### src/rtl/mem_arbiter.sv
// mem_arbiter: shares the single-port 512x16 RAM between the CPU memory port
// and a secondary requester (program loader / debug / DMA). The CPU wins by
// default. A waiting loader is forced through after STARVE lost cycles. A
// locked loader keeps the RAM for back-to-back download while the CPU stalls.
// Read data from the synchronous RAM is steered back to whichever requester
// owned the RAM in the previous cycle.
module mem_arbiter #(
  parameter int AW     = 9,
  parameter int DW     = 16,
  parameter int STARVE = 4
) (
  input  logic          clk,
  input  logic          reset,
  input  logic [1:0]    cpu_cmd,
  input  logic [AW-1:0] cpu_addr,
  input  logic [DW-1:0] cpu_wdata,
  output logic [DW-1:0] cpu_rdata,
  output logic          cpu_stall,
  input  logic          ldr_req,
  input  logic          ldr_we,
  input  logic          ldr_lock,
  input  logic [AW-1:0] ldr_addr,
  input  logic [DW-1:0] ldr_wdata,
  output logic          ldr_gnt,
  output logic [DW-1:0] ldr_rdata,
  output logic          ldr_valid,
  output logic [AW-1:0] ram_addr,
  output logic          ram_we,
  output logic [DW-1:0] ram_din,
  input  logic [DW-1:0] ram_dout
);

  localparam int              SW         = $clog2(STARVE + 1);
  localparam logic [SW-1:0]   STARVE_MAX = SW'(STARVE);

  // The state names the owner of the RAM in the cycle that just completed.
  typedef enum logic [1:0] {
    IDLE = 2'd0,
    CPU  = 2'd1,
    LDR  = 2'd2,
    LOCK = 2'd3
  } state_t;

  state_t        r_state;
  state_t        w_nextState;
  logic [SW-1:0] r_starveCnt;
  logic [SW-1:0] w_nextStarve;
  logic [AW-1:0] r_lastAddr;
  logic          r_cpuRd;
  logic          r_ldrRd;
  logic [DW-1:0] r_cpuRdata;

  logic          w_cpuRead;
  logic          w_cpuWrite;
  logic          w_cpuReq;
  logic          w_ldrGnt;
  logic          w_cpuGnt;

  // Decode the CPU command and decide who owns the RAM this cycle.
  always_comb begin
    w_cpuRead  = (cpu_cmd == 2'b01);
    w_cpuWrite = (cpu_cmd == 2'b10);
    w_cpuReq   = w_cpuRead | w_cpuWrite;
    w_ldrGnt   = 1'b0;
    w_cpuGnt   = 1'b0;
    if (!reset) begin
      if (r_state == LOCK) begin
        w_ldrGnt = ldr_req;
      end else begin
        w_ldrGnt = ldr_req && (!w_cpuReq || (r_starveCnt == STARVE_MAX));
      end
      // A locked loader keeps the CPU out even in cycles it leaves unused.
      w_cpuGnt = w_cpuReq && !w_ldrGnt && (r_state != LOCK);
    end
  end

  // Steer the granted requester onto the RAM port; hold the address when idle.
  always_comb begin
    ram_addr = r_lastAddr;
    ram_we   = 1'b0;
    ram_din  = '0;
    if (w_ldrGnt) begin
      ram_addr = ldr_addr;
      ram_we   = ldr_we;
      ram_din  = ldr_wdata;
    end else if (w_cpuGnt) begin
      ram_addr = cpu_addr;
      ram_we   = w_cpuWrite;
      ram_din  = cpu_wdata;
    end
  end

  // Starvation counter and next owner of the RAM.
  always_comb begin
    w_nextStarve = '0;
    w_nextState  = IDLE;
    if (ldr_req && !w_ldrGnt) begin
      w_nextStarve = (r_starveCnt == STARVE_MAX) ? r_starveCnt : r_starveCnt + 1'b1;
    end
    if (w_ldrGnt) begin
      w_nextState = ldr_lock ? LOCK : LDR;
    end else if (w_cpuGnt) begin
      w_nextState = CPU;
    end else if ((r_state == LOCK) && ldr_lock) begin
      w_nextState = LOCK;
    end
  end

  // State, counter and address-hold registers.
  always_ff @(posedge clk) begin
    if (reset) begin
      r_state     <= IDLE;
      r_starveCnt <= '0;
      r_lastAddr  <= '0;
    end else begin
      r_state     <= w_nextState;
      r_starveCnt <= w_nextStarve;
      r_lastAddr  <= ram_addr;
    end
  end

  // Remember which requester issued a read so its data can be returned next cycle.
  always_ff @(posedge clk) begin
    if (reset) begin
      r_cpuRd <= 1'b0;
      r_ldrRd <= 1'b0;
    end else begin
      r_cpuRd <= w_cpuGnt && w_cpuRead;
      r_ldrRd <= w_ldrGnt && !ldr_we;
    end
  end

  // Keep the last CPU read value so cpu_rdata is stable while others own the RAM.
  always_ff @(posedge clk) begin
    if (reset) begin
      r_cpuRdata <= '0;
    end else if ((r_state == CPU) && r_cpuRd) begin
      r_cpuRdata <= ram_dout;
    end
  end

  // Requester-facing outputs; a reset discards any read still in flight.
  always_comb begin
    ldr_gnt   = w_ldrGnt;
    cpu_stall = w_cpuReq && !w_cpuGnt;
    ldr_rdata = ram_dout;
    ldr_valid = r_ldrRd && !reset;
    cpu_rdata = ((r_state == CPU) && r_cpuRd) ? ram_dout : r_cpuRdata;
  end

endmodule

### config.mk
export PLATFORM = asap7
export DESIGN_NAME = mem_arbiter
export DESIGN_NICKNAME = d
export VERILOG_FILES = /design/src/rtl/mem_arbiter.sv
export SDC_FILE = /design/constraint.sdc
export NUM_CORES = 1
export LEC_CHECK = 0
export BUFFER_PORTS_ARGS = -buffer_cell BUFx2_ASAP7_75t_R
export CORE_ASPECT_RATIO = 1.4
export CORE_MARGIN = 2
export CORE_UTILIZATION = 45
export CORNER = BC
export CTS_BUF_LIST = BUFx2_ASAP7_75t_R BUFx4_ASAP7_75t_R BUFx8_ASAP7_75t_R
export CTS_CLUSTER_SIZE = 25
export DETAILED_ROUTE_END_ITERATION = 10
export PLACE_DENSITY = 0.82
export SLEW_MARGIN = 20
export SYNTH_ARGS = -nofsm -noshare
export SYNTH_HDL_FRONTEND = slang
export SYNTH_SLANG_ARGS = --single-unit
export TNS_END_PERCENT = 1
### constraint.sdc
# times in ps, capacitances in fF
create_clock -name clk -period 340 [get_ports clk]
set_input_delay 68 -clock clk [delete_from_list [all_inputs] [get_ports clk]]
set_output_delay 68 -clock clk [all_outputs]
set_load 2 [all_outputs]
==> impl_metrics.py, run 1 <==
metrics = {
    "status": {
        "status": "completed",
    },
    "synthesis": {
        "syn-cell-area_um2": 27.0,
        "ys_top_cells_by_area": "DFFHQNx1 35%, OA21x2 7.9%, AO211x2 7.8%, NOR2x1 6.1%, AND2x2 5.8%",
        "async_flop_share": 0,
        "syn_nets": 280,
        "synth_common_cells": "32 x DFFHQNx1, 21 x BUFx2, 21 x OA21x2, 19 x NOR2x1, 18 x AND2x2",
        "netlist.area_leader.share": 0.345,
        "synth-seq-cells": 32,
        "synth.distinct_cells": 27,
        "yosys.area.top_type": "DFFHQNx1",
        "avgSynthCellArea_um2": 0.131,
        "yosys_warnings": 1,
        "ys_seq_area_frac": 0.345,
        "synth_cells": 207,
        "ys.flop_type": "DFFHQNx1",
        "yosysMostFrequentCell": "DFFHQNx1",
    },
    "global_routing": {
        "overflow": 0,
        "grt_max_degree": 33,
        "grt_pass1_vias": 2224,
        "grt_use_total": 0.0620,
        "grt_pass1_wl_mm": 1.10,
    },
    "clocking": {
        "insertion_delay_ps": 37,
        "clock-root-buffer": "BUFx2",
        "ctsLongestPathBuffers": 2,
        "post-cts-setup-buffers": 0,
        "cts_hold_buffers": 0,
        "cts_tree": "done",
        "cts.sinks": 32,
        "clkSlewWorstSetupHoldPaths_ps": 24,
        "cts_made_buffers": 5,
        "htreeDepth": 2,
        "ctsResizeCount": 0,
    },
    "setup_path": {
        "critPathLaunch": "r_starveCnt[1]",
        "worst_ep_required_time_ps": 272,
        "worst-setup-path-type": "reg2out",
        "worst_ep_arrival_time_ps": 245,
        "crit_path_end_kind": "primary output",
        "worstPathMaxFanout": 28,
        "start_kind": "flop",
        "reg2reg_from": "r_starveCnt[1]",
    },
    "sta": {
        "setup_tns_ps": 0,
        "fin_crit_sh": 0.920,
        "finalHoldViolCount": 0,
        "worst_slew_pin_slew_ps": 79.1,
        "relSlewSlack": 0.753,
        "fin_skew_ps": 3.01,
        "setup_violations": 0,
        "rsz0062_at_grt": "no",
        "period_needed_ps": 313,
        "hold_slack_ps": 35.8,
        "finalMaxSlewViolations": 0,
        "fmax_mhz": 3200,
    },
    "floorplan": {
        "die_height_um": 13.2,
        "fp.coreArea_um2": 57.7,
        "die_area_um2": 139,
        "die-width_um": 10.6,
        "io_pins": 134,
        "row_count": 33,
        "start_util": 0.468,
    },
    "power": {
        "power_switching_uw": 103,
        "power.total_uw": 337,
        "clockPowerShare": 0.225,
        "pwr-share-comb": 0.325,
        "pwr-share-seq": 0.450,
        "p_int_uw": 235,
        "p_leak_uw": 0.0220,
        "p_per_area_nw_per_um2": 9160,
        "swShare": 0.304,
        "peakVddDrop_mv": 1.91,
    },
    "routing": {
        "wl_per_cell_um": 1.90,
        "via_per_inst": 5.75,
        "ant_nets": 0,
        "drc_errors": 0,
        "routed-via-count": 2221,
        "dr.pass1.iters": 4,
        "initialDrtViolationCount": 57,
        "drt_wl_total_um": 732,
    },
    "placed_design": {
        "portBuffers": 133,
        "hpwl_um": 625,
        "dpl-instance-area_um2": 36.3,
        "place_congestion": 0.537,
    },
    "final_layout": {
        "drive_gt1_frac": 0.678,
        "nFillCells": 333,
        "nNetsFinal": 392,
        "stdcell_area_um2": 36.9,
        "num_antenna_cells": 0,
        "syn2layout_area_growth_pct": 36.4,
    },
    "run": {
        "drv_cap": 0,
    },
    "hold_path": {
        "hold_start": "ldr_we",
        "holdCritPathClass": "in2reg",
    },
}
logic make-up after synthesis:
logic type	Yosys count	synth area share
simple gates	49	0.163
buf+inv	49	0.128
flops	32	0.345
compound gates	75	0.351
xor+xnor	2	0.0124
stage by stage:
stage / util / worst slack [ps] / std cells
2_1_floorplan: - / 92.3 / 207
3_3_place_gp: 0.628 / 29.5 / 378
3_5_place_dp: 0.628 / 27.0 / 378
4_1_cts: 0.638 / 26.3 / 386
5_1_grt: 0.638 / 16.2 / 386
6_report: 0.638 / 27.2 / 386
worst max-delay path: stages (launching register included):
cell and delay [ps]:
DFFHQNx1 52, AND2x2 24, AO31x2 26, NOR2x2 40
AO211x2 31, OA21x2 16, BUFx2 15
final cells by class:
cell class              instances  area, um^2  share of cell area
multi-input cells             126        14.2               0.386
repair buffers                136        9.96               0.270
flip-flops and latches         32        9.33               0.253
well taps                      66        1.92              0.0522
inverters                      18       0.816              0.0222
clock buffers                   5       0.365             0.00989
clock inverters                 3       0.219             0.00593
worst paths after layout:
path / endpoint / slack (ps) / depth (start not counted)
max: ram_addr[4] / 27 / 6
min: r_ldrRd / 36 / 2
max reg2reg: r_lastAddr[5] / 137 / 5
min reg2reg: r_starveCnt[2] / 49 / 2
per-layer routing:
layer	vias to the layer above	GRT usage	wire [um]
M1	914	-	-
M2	1069	0.109	247
M3	172	0.101	284
M4	66	0.0487	116
M5	0	0.0531	83
M6	0	0	0
M7	-	0	0
power by group through the flow:
stage	clock network, uW	registers [uW]	logic, uW
after floorplan	0	157	73.7
after global placement	0	158	110
after detailed placement	0	158	111
after CTS	77.9	152	111
after global routing	82.4	152	115
final	75.8	152	110
registers in the layout (all words and copies together) (netlist names):
register	cells
r_cpuRdata	16
r_lastAddr	9
r_starveCnt	3
r_state	2
r_cpuRd	1
r_ldrRd	1
placed cells by master (no fill, tap or decap), drive strengths merged:
cell,count
AND2,18
AND3,5
AND4,1
AO21,16
AO211,9
AO22,16
AO31,1
AO32,1
BUF,141
DFFHQN,32
INV,21
NAND2,2
NOR2,20
OA21,21
OA211,9
OAI21,2
OR2,2
OR3,1
XOR2,2
No activity file was read; power rests on OpenSTA's default activity.
==> inputs of run 2 (changes only) <==
==> constraint.sdc (replaced) <==
# times in ps, capacitances in fF
create_clock -name clk -period 340 [get_ports clk]
set_input_delay 85 -clock clk [delete_from_list [all_inputs] [get_ports clk]]
set_output_delay 85 -clock clk [all_outputs]
set_load 2 [all_outputs]
==> run 2 against run 1 <==
  * Critical path depth is 2 higher
  * Critical path type is now in2out
  * Largest power group unchanged
  * Highest routed layer unchanged
  * Worst hold slack improved by 13 ps
  * Utilization grew 1.3 points
  * Clock-buffer cell count is 2 higher
==> impl_metrics.py, run 2 (synthesis gave the netlist of run 1 again) <==
metrics = {
    "setup_path": {
        "worst_ep_required_time_ps": 255,
        "worstPathMaxFanout": 22,
        "worst-setup-path-type": "in2out",
        "crit_path_end_kind": "primary output",
        "start_kind": "input pin",
        "worst_ep_arrival_time_ps": 244,
        "r2r_cells": 6,
    },
    "sta": {
        "worst_slew_pin_slew_ps": 73.9,
        "fin_skew_ps": 3.39,
        "setup_tns_ps": 0,
        "fin_crit_sh": 0.966,
        "finalHoldViolCount": 0,
        "hold_slack_ps": 49.1,
        "period_needed_ps": 329,
        "fmax_mhz": 3040,
        "setup_violations": 0,
        "finalMaxSlewViolations": 0,
        "relSlewSlack": 0.769,
        "layout_setup_ws_ps": 11.5,
        "rsz0062_at_grt": "no",
    },
    "global_routing": {
        "grt_pass1_wl_mm": 1.13,
        "grt_pass1_vias": 2232,
        "grt_use_total": 0.0637,
        "overflow": 0,
        "grt_max_degree": 26,
    },
    "placed_design": {
        "portBuffers": 133,
        "dpl-instance-area_um2": 36.8,
        "place_congestion": 0.554,
        "dp_slack_ps": 11.6,
        "hpwl_um": 644,
    },
    "final_layout": {
        "stdcell_area_um2": 37.6,
        "layout_commonest_cell": "BUFx2",
        "top_register": "r_cpuRdata",
        "nFillCells": 365,
        "top_regs": "r_cpuRdata: 16 flops, r_lastAddr: 9 flops, r_starveCnt: 3 flops",
        "largest_register_ffs": 16,
        "final_cell_mix": "138 x BUFx2, 32 x DFFHQNx1, 21 x OA21x2, 19 x NOR2x1, 18 x AND2x2",
        "syn2layout_area_growth_pct": 39.2,
        "num_antenna_cells": 0,
        "drive_gt1_frac": 0.683,
        "nNetsFinal": 397,
    },
    "clocking": {
        "clock-root-buffer": "BUFx2",
        "ctsResizeCount": 0,
        "cts_tree": "done",
        "clkSlewWorstSetupHoldPaths_ps": 23,
        "insertion_delay_ps": 37,
        "cts_hold_buffers": 0,
        "ctsLongestPathBuffers": 2,
        "htreeDepth": 2,
        "post-cts-setup-buffers": 0,
        "cts_made_buffers": 5,
        "cts.sinks": 32,
    },
    "status": {
        "status": "completed",
    },
    "routing": {
        "dr.pass1.iters": 2,
        "via_per_inst": 5.80,
        "drt_wl_total_um": 751,
        "ant_nets": 0,
        "initialDrtViolationCount": 19,
        "drc_errors": 0,
        "routed-via-count": 2267,
        "wl_per_cell_um": 1.92,
    },
    "floorplan": {
        "start_util": 0.468,
        "fp.coreArea_um2": 57.7,
        "io_pins": 134,
        "row_count": 33,
        "die_height_um": 13.2,
        "die_area_um2": 139,
        "die-width_um": 10.6,
    },
    "power": {
        "peakVddDrop_mv": 1.79,
        "p_leak_uw": 0.0227,
        "p_per_area_nw_per_um2": 9610,
        "power.total_uw": 361,
    },
    "run": {
        "drv_cap": 0,
    },
    "hold_path": {
        "min_path_cells": 2,
        "holdCritPathClass": "reg2reg",
    },
}
## run 2: cell count changes in the layout (fill, tap and decap cells not counted)
| cell | before | now |
|---|---|---|
| BUFx8 | 0 | 2 |
| INVx2 | 3 | 2 |
| BUFx3 | 3 | 6 |
| BUFx6f | 0 | 2 |
| INVx4 | 1 | 0 |
## run 2: layout make-up
type,count,area (um^2),share of cell area
Clock inverter,1,0.0729,0.00194
Tap cell,66,1.92,0.0512
Inverter,18,0.816,0.0217
Sequential cell,32,9.33,0.248
Timing Repair Buffer,141,10.5,0.279
Clock buffer,7,0.714,0.0190
Multi-Input combinational cell,126,14.2,0.379
## run 2: through the flow
step	cells	utilization
after floorplan	207	-
after global routing	391	0.652
final	391	0.652
after CTS	391	0.652
after detailed placement	383	0.638
after global placement	383	0.638
## run 2: worst paths after layout
check	from	to	slack (ps)
hold / removal	r_starveCnt[2]	r_starveCnt[2]	49
hold reg to reg	r_starveCnt[2]	r_starveCnt[2]	49
setup / recovery	cpu_cmd[0]	ram_din[6]	11
setup reg to reg	r_starveCnt[2]	r_lastAddr[5]	150
## run 2: critical path: stages
cell,delay [ps]
BUFx2,14
XOR2x1,21
NAND2x2,17
OAI21x1,11
INVx2,32
BUFx3,25
AO22x1,18
BUFx2,16
## run 2: routing by layer
layer	global-route usage	wire, um	vias to the layer above
M7	0	0	-
M6	0	0	0
M5	0.0425	73	0
M4	0.0476	118	74
M3	0.117	308	170
M2	0.109	251	1100
M1	-	-	923
## run 2: where the power goes
group | switching, uW | leakage, uW | internal [uW]
Clock | 48.4 | 0.000571 | 47.6
Combinational | 49.6 | 0.0169 | 63.7
Sequential | 2.53 | 0.00524 | 149
==> inputs of run 3 (changes only) <==
--- a/config.mk
+++ b/config.mk
@@ -14,4 +14,5 @@
 export CTS_CLUSTER_SIZE = 25
 export DETAILED_ROUTE_END_ITERATION = 10
+export MAX_ROUTING_LAYER = M5
 export PLACE_DENSITY = 0.82
 export SLEW_MARGIN = 20
==> constraint.sdc (replaced) <==
# times in ps, capacitances in fF
create_clock -name clk -period 340 [get_ports clk]
set_input_delay 17 -clock clk [delete_from_list [all_inputs] [get_ports clk]]
set_output_delay 17 -clock clk [all_outputs]
set_load 2 [all_outputs]
==> run 3 against run 2 <==
  * Sequential power is essentially flat
  * Non-clock buffer count is 7 higher
  * Sequential share of layout area down 0.19 points
  * Highest routed layer unchanged
  * Critical path depth fell by 1
  * Combinational power hardly changed
  * Register-to-register slack lost 60 ps
  * Via count rose by 1.1%
  * Utilization is 0.51 points higher
  * Sequential cell count did not move
  * Die area unchanged
  * Critical endpoint is now ram_addr[3]
  * Largest power group unchanged
  * Global-route usage is 1.9 points higher
==> impl_metrics.py, run 3 (synthesis gave the netlist of run 1 again) <==
metrics = {
    "clocking": {
        "ctsLongestPathBuffers": 2,
        "clock-root-buffer": "BUFx2",
        "cts_made_buffers": 5,
        "cts.sinks": 32,
        "insertion_delay_ps": 37,
        "htreeDepth": 2,
        "post-cts-setup-buffers": 0,
        "clkSlewWorstSetupHoldPaths_ps": 23,
        "ctsResizeCount": 0,
        "cts_tree": "done",
    },
    "routing": {
        "drc_errors": 0,
        "wl_m2_um": 250,
        "route.m3.wl_um": 294,
        "initialDrtViolationCount": 37,
        "via_per_inst": 5.76,
        "routed-via-count": 2293,
        "ant_nets": 0,
        "drt_wl_total_um": 741,
        "routed-wl-m4_um": 113,
        "wl_per_cell_um": 1.86,
        "dr.pass1.iters": 2,
    },
    "power": {
        "p_per_area_nw_per_um2": 9510,
        "peakVddDrop_mv": 2.28,
        "p_leak_uw": 0.0226,
    },
    "sta": {
        "rsz0062_at_grt": "no",
        "setup_violations": 0,
        "relSlewSlack": 0.682,
        "hold_slack_ps": 4.33,
        "finalHoldViolCount": 0,
        "worst_slew_pin_slew_ps": 102,
        "layout_setup_ws_ps": 31.7,
        "setup_tns_ps": 0,
        "finalMaxSlewViolations": 0,
        "period_needed_ps": 308,
        "fin_skew_ps": 3.29,
        "fin_crit_sh": 0.907,
        "fmax_mhz": 3240,
    },
    "final_layout": {
        "syn2layout_area_growth_pct": 40.2,
        "num_antenna_cells": 0,
        "drive_gt1_frac": 0.690,
        "final_cell_mix": "152 x BUFx2, 32 x DFFHQNx1, 21 x OA21x2, 19 x NOR2x1, 18 x AND2x2",
        "fin_cells": 398,
        "largest_register_ffs": 16,
        "top_register": "r_cpuRdata",
        "nNetsFinal": 404,
        "top_regs": "r_cpuRdata: 16 flops, r_lastAddr: 9 flops, r_starveCnt: 3 flops",
        "layout_commonest_cell": "BUFx2",
    },
    "global_routing": {
        "grt_max_degree": 33,
        "grt_use_total": 0.0830,
        "overflow": 0,
        "grt_pass1_wl_mm": 1.13,
        "grt_pass1_vias": 2261,
    },
    "setup_path": {
        "start_kind": "flop",
        "worst-setup-path-type": "reg2out",
        "max_stage_delay_ps": 57,
        "path_cells": "OR2x2 > NAND2x2 > OAI21x1 > INVx2 > AO211x2 > OA21x2 > BUFx2",
        "crit_path_end_kind": "primary output",
        "worst_ep_required_time_ps": 323,
        "critPathBufInv": 2,
        "worst_ep_arrival_time_ps": 291,
        "cp_slowest_cell": "INVx2",
        "worstPathMaxFanout": 29,
        "timing.critical_path.max_delay_family": "compound AO/OA/AOI/OAI gates",
    },
    "floorplan": {
        "start_util": 0.468,
        "io_pins": 134,
        "row_count": 33,
        "die-width_um": 10.6,
        "fp.coreArea_um2": 57.7,
        "die_area_um2": 139,
        "die_height_um": 13.2,
    },
    "placed_design": {
        "hpwl_um": 620,
        "place_inst": 376,
        "place_congestion": 0.555,
        "dp_slack_ps": 70.7,
        "portBuffers": 133,
    },
    "run": {
        "drv_cap": 0,
    },
    "status": {
        "status": "completed",
    },
    "hold_path": {
        "holdCritPathClass": "in2reg",
    },
}
[run 3: cell types whose count changed in the layout (fill, tap and decap cells not counted), sizes merged]
| cell | change |
|---|---|
| BUF | +7 |
[run 3: path summary, 6_finish.rpt]
check / from / slack, ps / to / cells past startpoint
setup / recovery: r_state[0] / 32 / ram_addr[3] / 7
hold reg to reg: r_starveCnt[2] / 49 / r_starveCnt[2] / 2
setup reg to reg: r_state[0] / 90 / r_lastAddr[3] / 6
hold / removal: reset / 4 / r_state[1] / 3
[run 3: final cells by class]
| class | instances | area, um^2 |
|---|---|---|
| timing repair buffer | 148 | 10.8 |
| multi-input combinational | 126 | 14.2 |
| sequential | 32 | 9.33 |
| clock inverter | 1 | 0.0729 |
| tap | 66 | 1.92 |
| fill | 335 | 19.8 |
| inverter | 18 | 0.816 |
| clock buffer | 7 | 0.714 |
[run 3: through the flow]
step | instance area [um^2] | utilization | power [uW]
floorplan | 27.0 | - | 231
global placement | 36.1 | 0.625 | 267
detailed placement | 36.1 | 0.625 | 268
CTS | 37.9 | 0.657 | 364
global route | 37.9 | 0.657 | 372
finish | 37.9 | 0.657 | 361
[run 3: worst min-delay path, cell delays in order]
cell,delay [ps]
BUFx2,14
NOR2x1,10
AO21x1,14
[run 3: routing by layer]
metal  vias up  GRT usage  share of wire
M1         938          -              -
M2        1112      0.114           0.34
M3         172      0.109           0.40
M4          71     0.0476           0.15
M5           0     0.0482           0.11
M6           0          -              0
M7           -          -              0
[run 3: power breakdown]
| part | switching [uW] | internal [uW] | total, uW |
|---|---|---|---|
| clock network | 48.1 | 47.6 | 95.8 |
| registers | 2.53 | 149 | 152 |
| logic | 49.5 | 63.3 | 113 |
| total | 100 | 260 | 361 |
[run 3: timing repair]
item / 4_1_cts / 5_1_grt
setup endpoints to repair: 0 / 0
hold endpoints to repair: 12 / 0
hold buffers: 14 / 0
